==> config.mk <==
export PLATFORM = asap7
export DESIGN_NAME = avrspi_slave
export DESIGN_NICKNAME = d
export VERILOG_FILES = /design/src/rtl/avrspi_slave.sv
export SDC_FILE = /design/constraint.sdc
export NUM_CORES = 1
export LEC_CHECK = 0
export BUFFER_PORTS_ARGS = -buffer_cell BUFx2_ASAP7_75t_R
export CAP_MARGIN = 30
export CORE_MARGIN = 1
export CORE_UTILIZATION = 43
export CORNER = WC
export DETAILED_ROUTE_END_ITERATION = 7
export SLEW_MARGIN = 20
export SYNTH_ARGS = -nofsm -noshare
export SYNTH_HDL_FRONTEND = slang
export SYNTH_SLANG_ARGS = --single-unit
==> constraint.sdc <==
# times in ps, capacitances in fF
create_clock -name fclk -period 940 [get_ports fclk]
set_input_delay 188 -clock fclk [delete_from_list [all_inputs] [get_ports fclk]]
set_output_delay 188 -clock fclk [all_outputs]
set_load 0.5 [all_outputs]
==> src/rtl/avrspi_slave.sv <==
// avrspi_slave: fabric-side SPI mode-0 slave for the AVR link.
// All pins are oversampled in the fclk domain. Received bytes are presented
// as a one-cycle strobe. A response byte from a holding register is shifted
// back on spidi, MSB first.
// Optional feature macro: AVRSPI_TXBUF_EN adds a valid flag on the holding
// register, plus tx_empty/tx_underrun outputs. Underrun bytes are sent as 0xFF.
module avrspi_slave #(
  parameter int SYNC_STAGES = 2
) (
  input  logic       fclk,
  input  logic       rst,
  input  logic       spics_n,
  input  logic       spick,
  input  logic       spido,
  output logic       spidi,
  output logic [7:0] rx_data,
  output logic       rx_stb,
  output logic       rx_first,
  output logic       cs_start,
  output logic       cs_end,
  input  logic [7:0] tx_data,
  input  logic       tx_load
`ifdef AVRSPI_TXBUF_EN
  ,
  output logic       tx_empty,
  output logic       tx_underrun
`endif
);

  typedef enum logic {IDLE, ACTIVE} state_t;

  state_t                 state, state_nxt;
  logic [SYNC_STAGES-1:0] cs_sync, ck_sync, do_sync;
  logic                   cs_hist, ck_hist;
  logic                   cs_s, ck_s, do_s;
  logic                   cs_fall, cs_rise, ck_rise, ck_fall;
  logic                   enter, leave, reload;
  logic [7:0]             hold, hold_nxt, reload_val;
  logic [7:0]             tx_shift;
  logic [6:0]             rx_shift;
  logic [2:0]             bit_cnt;
  logic                   first_flag;
`ifdef AVRSPI_TXBUF_EN
  logic                   hold_vld;
  logic                   underrun;
`endif

  // Pin synchronizers plus history flops. These are not reset, so that no
  // phantom edge appears when rst releases.
  always_ff @(posedge fclk) begin
    cs_sync <= {cs_sync[SYNC_STAGES-2:0], spics_n};
    ck_sync <= {ck_sync[SYNC_STAGES-2:0], spick};
    do_sync <= {do_sync[SYNC_STAGES-2:0], spido};
    cs_hist <= cs_sync[SYNC_STAGES-1];
    ck_hist <= ck_sync[SYNC_STAGES-1];
  end

  // Edge detection on the synchronized pins.
  always_comb begin
    cs_s    = cs_sync[SYNC_STAGES-1];
    ck_s    = ck_sync[SYNC_STAGES-1];
    do_s    = do_sync[SYNC_STAGES-1];
    cs_fall = cs_hist & ~cs_s;
    cs_rise = ~cs_hist & cs_s;
    ck_rise = ~ck_hist & ck_s;
    ck_fall = ck_hist & ~ck_s;
  end

  // Frame FSM next state, tx reload decision and MISO output.
  always_comb begin
    state_nxt = state;
    enter     = 1'b0;
    leave     = 1'b0;
    case (state)
      IDLE:   if (cs_fall) begin state_nxt = ACTIVE; enter = 1'b1; end
      ACTIVE: if (cs_rise) begin state_nxt = IDLE;   leave = 1'b1; end
      default: state_nxt = IDLE;
    endcase
    // A tx_load in the reload cycle is what gets shifted out.
    hold_nxt = tx_load ? tx_data : hold;
    reload   = enter | ((state == ACTIVE) & ~cs_rise & ck_fall & (bit_cnt == 3'd0));
`ifdef AVRSPI_TXBUF_EN
    reload_val = (tx_load | hold_vld) ? hold_nxt : 8'hFF;
    underrun   = reload & ~tx_load & ~hold_vld;
    tx_empty   = ~hold_vld;
`else
    reload_val = hold_nxt;
`endif
    spidi = (state == ACTIVE) ? tx_shift[7] : 1'b1;
  end

  // Frame state register.
  always_ff @(posedge fclk) begin
    if (rst) state <= IDLE;
    else     state <= state_nxt;
  end

  // Shift registers, bit counter, holding register and output strobes.
  always_ff @(posedge fclk) begin
    if (rst) begin
      rx_data    <= 8'h00;
      rx_stb     <= 1'b0;
      rx_first   <= 1'b0;
      cs_start   <= 1'b0;
      cs_end     <= 1'b0;
      hold       <= 8'hFF;
      tx_shift   <= 8'h00;
      rx_shift   <= 7'h00;
      bit_cnt    <= 3'd0;
      first_flag <= 1'b0;
`ifdef AVRSPI_TXBUF_EN
      hold_vld    <= 1'b0;
      tx_underrun <= 1'b0;
`endif
    end else begin
      rx_stb   <= 1'b0;
      rx_first <= 1'b0;
      cs_start <= cs_fall;
      cs_end   <= cs_rise;
      hold     <= hold_nxt;
`ifdef AVRSPI_TXBUF_EN
      tx_underrun <= underrun;
      if (reload)       hold_vld <= 1'b0;
      else if (tx_load) hold_vld <= 1'b1;
`endif
      if (reload)
        tx_shift <= reload_val;
      else if ((state == ACTIVE) && !cs_rise && ck_fall)
        tx_shift <= {tx_shift[6:0], 1'b1};

      if (enter) begin
        bit_cnt    <= 3'd0;
        rx_shift   <= 7'h00;
        first_flag <= 1'b1;
      end else if (leave) begin
        // Partial byte is dropped; a cs rise beats a same-cycle 8th spick rise.
        bit_cnt  <= 3'd0;
        rx_shift <= 7'h00;
      end else if ((state == ACTIVE) && ck_rise) begin
        rx_shift <= {rx_shift[5:0], do_s};
        bit_cnt  <= bit_cnt + 3'd1;
        if (bit_cnt == 3'd7) begin
          rx_data    <= {rx_shift, do_s};
          rx_stb     <= 1'b1;
          rx_first   <= first_flag;
          first_flag <= 1'b0;
        end
      end
    end
  end

endmodule
Yosys cells after proc, flatten, opt, wreduce, memory -nomap -nowiden. Cells that the tools add are included.

Register bits after elaboration: 48. Logic and storage cells: 65.

$add $sub $neg: 1. Equal/unequal tests: 2. Bitwise operators: 18. Reductions and logical operators: 13. Mux-type cells: 15.

Operator list (number): 8-bit two-way mux (3); 1-bit two-way mux (11); 1-bit inverter (10); 1-bit AND (7); 2-bit nonzero test (3); 5-bit OR reduction (1); 4-bit AND reduction (1); 4-bit OR reduction (1); 3-bit by 1-bit adder with 3-bit output (second input constant) (1); 3-bit == test (second input constant) (1); 1-bit logical AND (3); 3-bit zero test (1); 3-bit AND reduction (1); 3-bit OR reduction (1); 2-bit inequality test (second input constant) (1); 1-bit one-hot mux with 2 select lines (1); 1-bit zero test (1); 1-bit OR (1).

Logic depth before layout (Yosys ltp). Gate-level depths: netlist (run 1).

Depth after elaboration: 8. Depth in mapped cells: 8. Gate-level depth less buffers: 5.

Least setup slack after synthesis (run 1). No wires, ideal clock.

Path kind: input-to-reg. From: in tx_load. To: reg tx_shift[0]. Setup slack: 478.7 ps. Arrival: 452.8 ps. Required time: 931.5 ps. Setup time: 8.5 ps. Stages: 7. Cell sequence: BUFx3 BUFx2 NOR2x1 AO21x1 OR3x1 OA211x2 BUFx2.

Cells in the longest elaborated chain, start to end: 2.

Ends and longest elaborated chain: start: declaration (RTL line 22) `input logic tx_load`; 8-bit two-way mux (RTL line 80) `hold_nxt = tx_load ? tx_data : hold;`; 8-bit two-way mux (RTL line 126) `if (reload)`; end signal: assignment (RTL line 127) `tx_shift <= reload_val;`; end signal: assignment (RTL line 129) `tx_shift <= {tx_shift[6:0], 1'b1};`; end: declaration (RTL line 39) `logic [7:0] tx_shift;`.

Every way passes these cells. A chain may end at the register's enable or synchronous reset.

Final worst setup path (run 1).
From: reg state. To: out spidi.

Cells in the longest elaborated chain, start to end: 1.

Ends and longest elaborated chain: start: declaration (RTL line 32) `state_t state, state_nxt;`; start signal: assignment (RTL line 95) `else state <= state_nxt;`; 1-bit two-way mux (RTL line 89) `spidi = (state == ACTIVE) ? tx_shift[7] : 1'b1;`; end: declaration (RTL line 15) `output logic spidi,`.

Every way passes these cells.

==> key figures, run 1 <==
CTS
  • Root buffer cell: BUFx2
  • Num CTS Buffers: 5
  • Post-CTS Resized: 0
  • Skew-Pair Late Insertion Delay: 83 ps
  • CTS clock-pin slew for the worst setup and hold paths: 65 ps
  • CTS H-Tree Depth: 2
  • Clk sinks: 48
  • Bufs on Longest Clock Path: 2
  • Hold buffer count at CTS: 0
  • CTS tree: built
  • Post-CTS Setup Bufs: 0

Global route
  • GR Overflow Total: 0
  • Largest net degree at the start of global routing: 17
  • Total GRT Usage: 4.882%
  • Vias in the first global route: 1466
  • First-pass GRT wire length: 642 um

Detailed routing
  • WL per Instance: 1.347 um
  • Final ANT Viol Nets: 0
  • Drt pass-1 iters: 3
  • M4 WL: 32 um
  • Drt initial violations: 31
  • Via density: 5.450
  • Via Count: 1586
  • Post-route DRC: 0
  • Total Wirelength: 392 um
  • WL M2: 182 um
  • WL M3: 162 um

Worst setup path
  • CP Class: register to output port
  • CP peak stage delay: 105 ps
  • Critical path fanouts, max: 4
  • Critical Path Sink Type: output port
  • WP data required: 752 ps
  • WP depth: 3
  • CP arrival: 279 ps
  • Worst R2R Path Depth: 5
  • Largest delay share family, worst path: flip-flops
  • Crit start category: register
  • CP Cell Sequence: INVx1 > NAND2x1 > BUFx2
  • WP buf/inv: 2
  • Slowest CP cell: DFFHQNx1

Floorplan
  • Cell Rows: 30
  • Die area: 105.2 um^2
  • I/O pin count: 27
  • Initial Util: 44.10%
  • DIE WIDTH: 10.26 um
  • Die Ht: 10.26 um
  • Core ar.: 66.48 um^2

Final layout
  • Most common cell after layout, fill and taps aside: DFFHQNx1
  • Synth-to-layout area growth: 4.825%
  • Layout net count: 244
  • Final core occ: 46.23%
  • Antenna Cells: 0
  • Commonest cells after routing, fill and taps aside: 48 x DFFHQNx1, 38 x INVx1, 31 x BUFx2, 18 x NAND2x1, 16 x OA211x2
  • Share of cells above drive strength 1: 32.90%

Timing
  • Final period util: 49.70%
  • Fmax: 2141 MHz
  • Worst Max-Slew Pin Slew: 199.4 ps
  • Post-Route Skew: 9.379 ps
  • Final setup viols: 0
  • Fin Setup TNS: 0 ps
  • Max-slew violations: 0
  • Final Hold Viols: 0
  • RSZ-0062 raised after global routing: false
  • Final setup margin: 472.9 ps
  • Fin Hold WS: 61.36 ps
  • Max_slew headroom: 37.70%
  • Final min period: 467.1 ps

Place
  • Post-DP HPWL: 286.5 um
  • IO buf count: 26
  • Pre-CTS WS: 489.9 ps
  • Placer Congestion: 0.5035

Synthesis
  • Yosys reg bits: 48
  • Synth top area share: 47.74%
  • Top cells by area, synth: DFFHQNx1 48%, OA211x2 6.4%, INVx1 5.7%
  • Synth Net Count: 243
  • Synthesis warning total: 1
  • Mapped cell area: 29.32 um^2
  • Avg Cell Area, Syn: 0.1280 um^2
  • Synth cell types: 23
  • Sequential area share after synthesis: 47.74%
  • Synth area leader: DFFHQNx1
  • Cells after Synth: 229

Pwr
  • Net Switching: 0.01903 mW
  • Sequential share of power: 62.6%
  • Internal power: 0.06089 mW
  • Clock Power Share: 27.3%
  • Switching fraction of total power: 23.71%
  • Leak: 360.0 nW
  • Logic pwr share: 10.0%
  • Pwr Density: 2612 mW/mm^2
  • Worst vdd ir: 0.6995 mV

Run status
  • Status: finished, final reports clean

Job
  • Max cap viols: 0

Hold path
  • Worst Hold Depth: 1
  • Hold WC Path Type: register to register
-- worst paths after layout --
check	endpoint	start	slack (ps)
min reg2reg	do_sync[1]	do_sync[0]	61
min	do_sync[1]	do_sync[0]	61
max reg2reg	rx_data[4]	ck_hist	526
max	spidi	state	473
-- synthesized netlist by cell type, drive strengths merged --
master,instances
OA21,2
OA211,16
INV,40
OR4,1
AO32,7
DFFHQN,48
OR3,12
AOI21,1
BUF,32
NOR2,10
AND3,7
AO21,10
AND2,4
NOR3,2
OR2,15
OR5,1
XOR2,1
OAI21,1
XNOR2,1
NAND2,18
-- final cells by class --
class	instances	area (um^2)
timing repair buffer	26	1.895
fill	363	35.75
sequential	48	14.00
clock inverter	1	0.07290
multi-input combinational	109	10.64
clock buffer	7	0.5978
tap	60	1.750
inverter	40	1.779
-- flip-flops by register name, indices dropped and copies added (netlist names) --
register / flops
rx_first: 1
hold: 8
ck_hist: 1
cs_end: 1
bit_cnt: 3
cs_hist: 1
cs_start: 1
rx_data: 8
rx_stb: 1
do_sync: 2
tx_shift: 8
first_flag: 1
state: 1
cs_sync: 2
rx_shift: 7
ck_sync: 2
-- power groups by stage --
stage / Combinational (mW) / Clock, mW / Sequential (mW)
3_5_place_dp: 0.00809 / 0 / 0.0522
3_3_place_gp: 0.00806 / 0 / 0.0522
6_report: 0.00806 / 0.0219 / 0.0503
4_1_cts: 0.00812 / 0.0226 / 0.0503
2_1_floorplan: 0.00758 / 0 / 0.0521
5_1_grt: 0.00856 / 0.0237 / 0.0504
-- cells by family (layout without fill, tap and decap cells) --
kind of cell	Yosys count	count (layout)	synth area share [%]
XOR/XNOR	2	2	1.094
AO/OA/AOI/OAI	37	37	13.63
buffers and inverters	72	74	15.96
flip-flops	48	48	47.74
AND/OR/NAND/NOR	70	70	21.58
-- per-layer routing --
layer  part of all wire, %  vias to the layer above  global-route usage (%)
M3                      41                       66                   8.124
M5                     3.6                        0                   1.740
M2                      46                      794                   11.74
M1                       -                      709                       -
M7                       0                        -                       0
M6                       0                        0                       0
M4                     8.2                       17                   2.548
-- stage by stage --
| stage | std cells | cell area [um^2] | power [mW] |
|---|---|---|---|
| 2_1_floorplan | 229 | 29.32 | 0.05970 |
| 3_3_place_gp | 283 | 30.06 | 0.06028 |
| 3_5_place_dp | 283 | 30.06 | 0.06031 |
| 4_1_cts | 291 | 30.73 | 0.08105 |
| 5_1_grt | 291 | 30.73 | 0.08274 |
| 6_report | 291 | 30.73 | 0.08028 |
Note: power is estimated with default switching activity, not from simulation.
==> run 2: changes to the inputs <==
--- a/config.mk
+++ b/config.mk
@@ -11,6 +11,7 @@
 export CORE_UTILIZATION = 43
 export CORNER = WC
 export DETAILED_ROUTE_END_ITERATION = 7
+export PLACE_DENSITY = 0.66
 export SLEW_MARGIN = 20
 export SYNTH_ARGS = -nofsm -noshare
 export SYNTH_HDL_FRONTEND = slang
==> constraint.sdc (replaced) <==
# times in ps, capacitances in fF
create_clock -name fclk -period 390 [get_ports fclk]
set_input_delay 78 -clock fclk [delete_from_list [all_inputs] [get_ports fclk]]
set_output_delay 78 -clock fclk [all_outputs]
set_load 0.5 [all_outputs]
==> run 2 against run 1 <==
  * Hold slack worse by 48 ps
  * Non-clock buffer count increased by 11
  * Final cell count is 3.8% higher
  * Clock power rose to 3.0 times the previous value
  * First-iteration DRC count unchanged
  * Register-to-register slack lost 510 ps
  * Count of clock-buffer cells in the layout grew 1
==> key figures, run 2 (synthesis gave the netlist of run 1 again) <==
Timing
  • Fin Setup TNS: 0 ps
  • Max_slew headroom: 58.16%
  • RSZ-0062 raised after global routing: false
  • Post-Route Skew: 8.333 ps
  • Final min period: 376.7 ps
  • Final Hold Viols: 0
  • Final period util: 96.59%
  • Max-slew violations: 0
  • Fmax: 2655 MHz
  • Final setup viols: 0
  • Worst Max-Slew Pin Slew: 133.9 ps

Place
  • Cells after DPL: 291
  • Post-DP HPWL: 304.4 um
  • IO buf count: 26
  • Placer Congestion: 0.5158

CTS
  • CTS clock-pin slew for the worst setup and hold paths: 62 ps
  • Root buffer cell: BUFx2
  • Clk sinks: 48
  • CTS tree: built
  • CTS H-Tree Depth: 2
  • Bufs on Longest Clock Path: 2
  • Skew-Pair Late Insertion Delay: 83 ps
  • Post-CTS Setup Bufs: 0
  • Num CTS Buffers: 5

Final layout
  • Multi-input gate area: 10.64 um^2
  • Synth-to-layout area growth: 8.405%
  • Non-Filler Instances: 302
  • Top flop regs: hold (8), rx_data (8), tx_shift (8)
  • Sequential Area: 14.00 um^2
  • Layout net count: 255
  • Fillcell total: 354
  • Final core occ: 47.81%
  • Commonest cells after routing, fill and taps aside: 48 x DFFHQNx1, 40 x BUFx2, 38 x INVx1, 18 x NAND2x1, 16 x OA211x2
  • Share of cells above drive strength 1: 35.95%
  • Antenna Cells: 0
  • Most common cell after layout, fill and taps aside: DFFHQNx1

Worst setup path
  • Crit path capture: rx_data[5]
  • Worst R2R Path Depth: 4
  • Critical Path Sink Type: register
  • CP arrival: 440 ps
  • WP buf/inv: 1
  • Largest delay share family, worst path: simple AND/OR/NAND/NOR gates
  • Worst Setup SP: cs_sync[1]
  • Critical path fanouts, max: 10
  • WP data required: 453 ps
  • R2r setup slk: 13 ps
  • FF-to-FF End: rx_data[5]
  • WP depth: 4
  • CP peak stage delay: 112 ps
  • CP Cell Sequence: INVx2 > AND3x1 > OR3x1 > OA211x2
  • Crit start category: register
  • Reg-to-reg startpoint: cs_sync[1]
  • Slowest CP cell: DFFHQNx1
  • CP Class: register to register

Floorplan
  • Cell Rows: 30
  • Initial Util: 44.10%
  • Die Ht: 10.26 um
  • Die area: 105.2 um^2
  • Core ar.: 66.48 um^2
  • I/O pin count: 27
  • DIE WIDTH: 10.26 um

Detailed routing
  • Via Count: 1714
  • WL per Instance: 1.368 um
  • Post-route DRC: 0
  • Drt initial violations: 31
  • Final ANT Viol Nets: 0
  • Total Wirelength: 413 um
  • Via density: 5.675
  • Drt pass-1 iters: 4

Pwr
  • Leak: 382.2 nW
  • Switching fraction of total power: 22.70%
  • Clock Power Share: 31.9%
  • Pwr Density: 6524 mW/mm^2
  • Worst vdd ir: 1.524 mV
  • Net Switching: 0.04707 mW
  • Logic pwr share: 9.7%
  • Sequential share of power: 58.4%
  • Internal power: 0.1599 mW

Job
  • Max cap viols: 0

Global route
  • Largest net degree at the start of global routing: 17
  • GR Overflow Total: 0
  • Total GRT Usage: 5.191%
  • Vias in the first global route: 1652
  • First-pass GRT wire length: 681 um

Run status
  • Status: finished, final reports clean

Hold path
  • Hold WC Path Type: primary input to register
## run 2: layout make-up
| type | instances | share of cell area (%) |
|---|---|---|
| clock buffers | 8 | 2.798 |
| inverters | 40 | 5.596 |
| multi-input cells | 109 | 33.49 |
| flip-flops and latches | 48 | 44.04 |
| well taps | 60 | 5.505 |
| repair buffers | 37 | 8.578 |
## run 2: layer usage
layer	track usage, %	routed length, um	vias to the layer above
M4	2.309	24	22
M3	9.473	182	56
M5	1.906	20	0
M7	0	0	-
M6	0	0	0
M2	11.81	185	905
M1	-	-	731
## run 2: stage by stage
step / total power, mW / setup WS (ps) / hold slack, ps / area [um^2]
floorplan: 0.1433 / 3.323 / 61.98 / 29.32
global placement: 0.1453 / 19.78 / 63.03 / 30.66
detailed placement: 0.1454 / 23.46 / 63.92 / 30.66
CTS: 0.2080 / 12.06 / 11.28 / 31.77
global route: 0.2124 / 0.3310 / 6.062 / 31.78
finish: 0.2074 / 13.29 / 13.16 / 31.78
## run 2: worst min-delay path by stage
stage,to,start,slack (ps),cells past startpoint
floorplan,ck_sync[0],spick,62,0
global placement,ck_sync[1],ck_sync[0],63,1
detailed placement,ck_sync[1],ck_sync[0],64,1
CTS,cs_sync[0],spics_n,11,2
global route,do_sync[0],spido,6,2
finish,do_sync[0],spido,13,2
## run 2: repair_timing
item	in CTS	in global routing
gates resized for setup	0	1
endpoints found under the setup margin	0	1
hold buffers	3	0
hold endpoints to repair	3	0
## run 2: worst reg2reg max path, delay by kind of cell, from the launching register on
family          cells  stage delay [ps]
compound gates      1               66
buf+inv             1               32
flops               1              112
simple gates        2              148
## run 2: power groups by stage
stage | clock [mW] | combinational (mW) | sequential [mW]
after floorplan | 0 | 0.0179 | 0.125
after global placement | 0 | 0.0197 | 0.126
after detailed placement | 0 | 0.0197 | 0.126
after CTS | 0.0668 | 0.0202 | 0.121
after global routing | 0.0697 | 0.0214 | 0.121
final | 0.0661 | 0.0202 | 0.121
==> run 3: changes to the inputs <==
--- a/config.mk
+++ b/config.mk
@@ -11,7 +11,7 @@
 export CORE_UTILIZATION = 43
 export CORNER = WC
 export DETAILED_ROUTE_END_ITERATION = 7
-export PLACE_DENSITY = 0.66
+export PLACE_DENSITY_LB_ADDON = 0.3
 export SLEW_MARGIN = 20
 export SYNTH_ARGS = -nofsm -noshare
 export SYNTH_HDL_FRONTEND = slang
==> constraint.sdc (replaced) <==
# times in ps, capacitances in fF
create_clock -name fclk -period 400 [get_ports fclk]
set_input_delay 80 -clock fclk [delete_from_list [all_inputs] [get_ports fclk]]
set_output_delay 80 -clock fclk [all_outputs]
set_load 0.5 [all_outputs]
==> run 3 against run 2 <==
  * Final cell count down 0.66%
  * Count of clock-buffer cells in the layout down 1
  * First-iteration DRC count down 48%
  * Sequential power about the same
  * Flip-flop and latch count unchanged
  * Highest routed layer unchanged
  * Total power up 2.1%
  * Largest cell class unchanged
  * Hold slack worse by 3.7 ps
  * Clock power up 13%
  * Non-clock buffer count down 2
  * Clock skew up 1.9 ps
==> key figures, run 3 (synthesis gave the netlist of run 1 again) <==
CTS
  • CTS clock-pin slew for the worst setup and hold paths: 71 ps
  • Root buffer cell: BUFx2
  • CTS tree: built
  • Post-CTS Resized: 0
  • Bufs on Longest Clock Path: 2
  • Skew-Pair Late Insertion Delay: 85 ps
  • Clk sinks: 48
  • CTS H-Tree Depth: 2
  • Post-CTS Setup Bufs: 0
  • Num CTS Buffers: 5

Detailed routing
  • Drt initial violations: 16
  • Final ANT Viol Nets: 0
  • WL per Instance: 1.287 um
  • Via Count: 1652
  • Total Wirelength: 386 um
  • Via density: 5.507
  • Post-route DRC: 0
  • Drt pass-1 iters: 3

Worst setup path
  • R2r setup slk: 18 ps
  • Worst Setup SP: state
  • Worst R2R Path Depth: 4
  • Critical path fanouts, max: 10
  • Critical Path Sink Type: register
  • FF-to-FF End: rx_data[3]
  • WP data required: 462 ps
  • Reg-to-reg startpoint: state
  • CP Class: register to register
  • Crit path capture: rx_data[3]
  • Crit start category: register
  • CP arrival: 443 ps

Timing
  • Post-Route Skew: 10.18 ps
  • Final Hold Viols: 0
  • Final period util: 95.39%
  • Final min period: 381.6 ps
  • Max_slew headroom: 60.10%
  • Max-slew violations: 0
  • Fin Setup TNS: 0 ps
  • Worst Max-Slew Pin Slew: 127.7 ps
  • RSZ-0062 raised after global routing: false
  • Final setup margin: 18.44 ps
  • Final setup viols: 0
  • Fmax: 2621 MHz

Global route
  • GR Overflow Total: 0
  • Vias in the first global route: 1495
  • Total GRT Usage: 4.835%
  • First-pass GRT wire length: 634 um
  • Largest net degree at the start of global routing: 17

Final layout
  • Antenna Cells: 0
  • Synth-to-layout area growth: 8.505%
  • Most common cell after layout, fill and taps aside: DFFHQNx1
  • Layout net count: 253
  • Share of cells above drive strength 1: 35.42%
  • Commonest cells after routing, fill and taps aside: 48 x DFFHQNx1, 39 x BUFx2, 38 x INVx1, 18 x NAND2x1, 16 x OA211x2
  • Cell area after layout: 31.81 um^2
  • Top flop regs: hold (8), rx_data (8), tx_shift (8)

Floorplan
  • Initial Util: 44.10%
  • Core ar.: 66.48 um^2
  • DIE WIDTH: 10.26 um
  • Die Ht: 10.26 um
  • I/O pin count: 27
  • Cell Rows: 30
  • Die area: 105.2 um^2

Place
  • Pre-CTS WS: 31.32 ps
  • IO buf count: 26
  • Placed inst area: 30.52 um^2
  • Post-DP HPWL: 283.1 um
  • Placer Congestion: 0.5050

Run status
  • Status: finished, final reports clean

Pwr
  • Leak: 382.7 nW
  • Pwr Density: 6658 mW/mm^2
  • Worst vdd ir: 1.828 mV

Job
  • Max cap viols: 0

Hold path
  • Hold WC Path Type: primary input to register
run 3: cell type report:
cell class              instances  area [um^2]
fillers                       360        34.67
flip-flops and latches         48        14.00
multi-input cells             109        10.64
repair buffers                 35        2.566
inverters                      40        1.779
well taps                      60        1.750
clock buffers                   7        1.006
clock inverters                 1      0.07290
run 3: critical path, cell delays in order (launching register included):
cell and delay (ps):
DFFHQNx1 105, INVx1 40, AND3x1 66, OR3x1 84
OA211x2 63
run 3: how the worst min path moves through the flow:
stage	from	endpoint	slack, ps	depth (start not counted)
2_1_floorplan	ck_sync[0]	ck_sync[1]	63	1
3_3_place_gp	ck_sync[0]	ck_sync[1]	63	1
3_5_place_dp	ck_sync[0]	ck_sync[1]	63	1
4_1_cts	spido	do_sync[0]	8	2
5_1_grt	spido	do_sync[0]	1	2
6_report	spido	do_sync[0]	9	2
run 3: metal layers:
metal	track usage (%)	routed length, um	up-vias
M5	1.698	13	0
M6	0	0	0
M4	2.548	28	19
M3	7.909	165	57
M7	0	0	-
M2	11.81	179	849
M1	-	-	727
run 3: timing repair:
action                                 in CTS  in global routing
endpoints found under the hold margin       3                  0
hold buffers                                3                  0
setup endpoints to repair                   0                  0
run 3: power breakdown:
| group | total, mW | internal [mW] | switching (mW) |
|---|---|---|---|
| clock | 0.0744 | 0.0389 | 0.0355 |
| combinational | 0.0194 | 0.0101 | 0.00906 |
| sequential | 0.118 | 0.116 | 0.00219 |
| total | 0.212 | 0.165 | 0.0468 |
run 3: metrics by stage:
stage	std cells	hold slack, ps	power (mW)	util [%]
2_1_floorplan	229	62.64	0.1398	-
3_3_place_gp	289	62.65	0.1415	45.90
3_5_place_dp	289	63.06	0.1416	45.90
4_1_cts	300	7.642	0.2131	47.85
5_1_grt	300	1.190	0.2178	47.85
6_report	300	9.467	0.2118	47.85
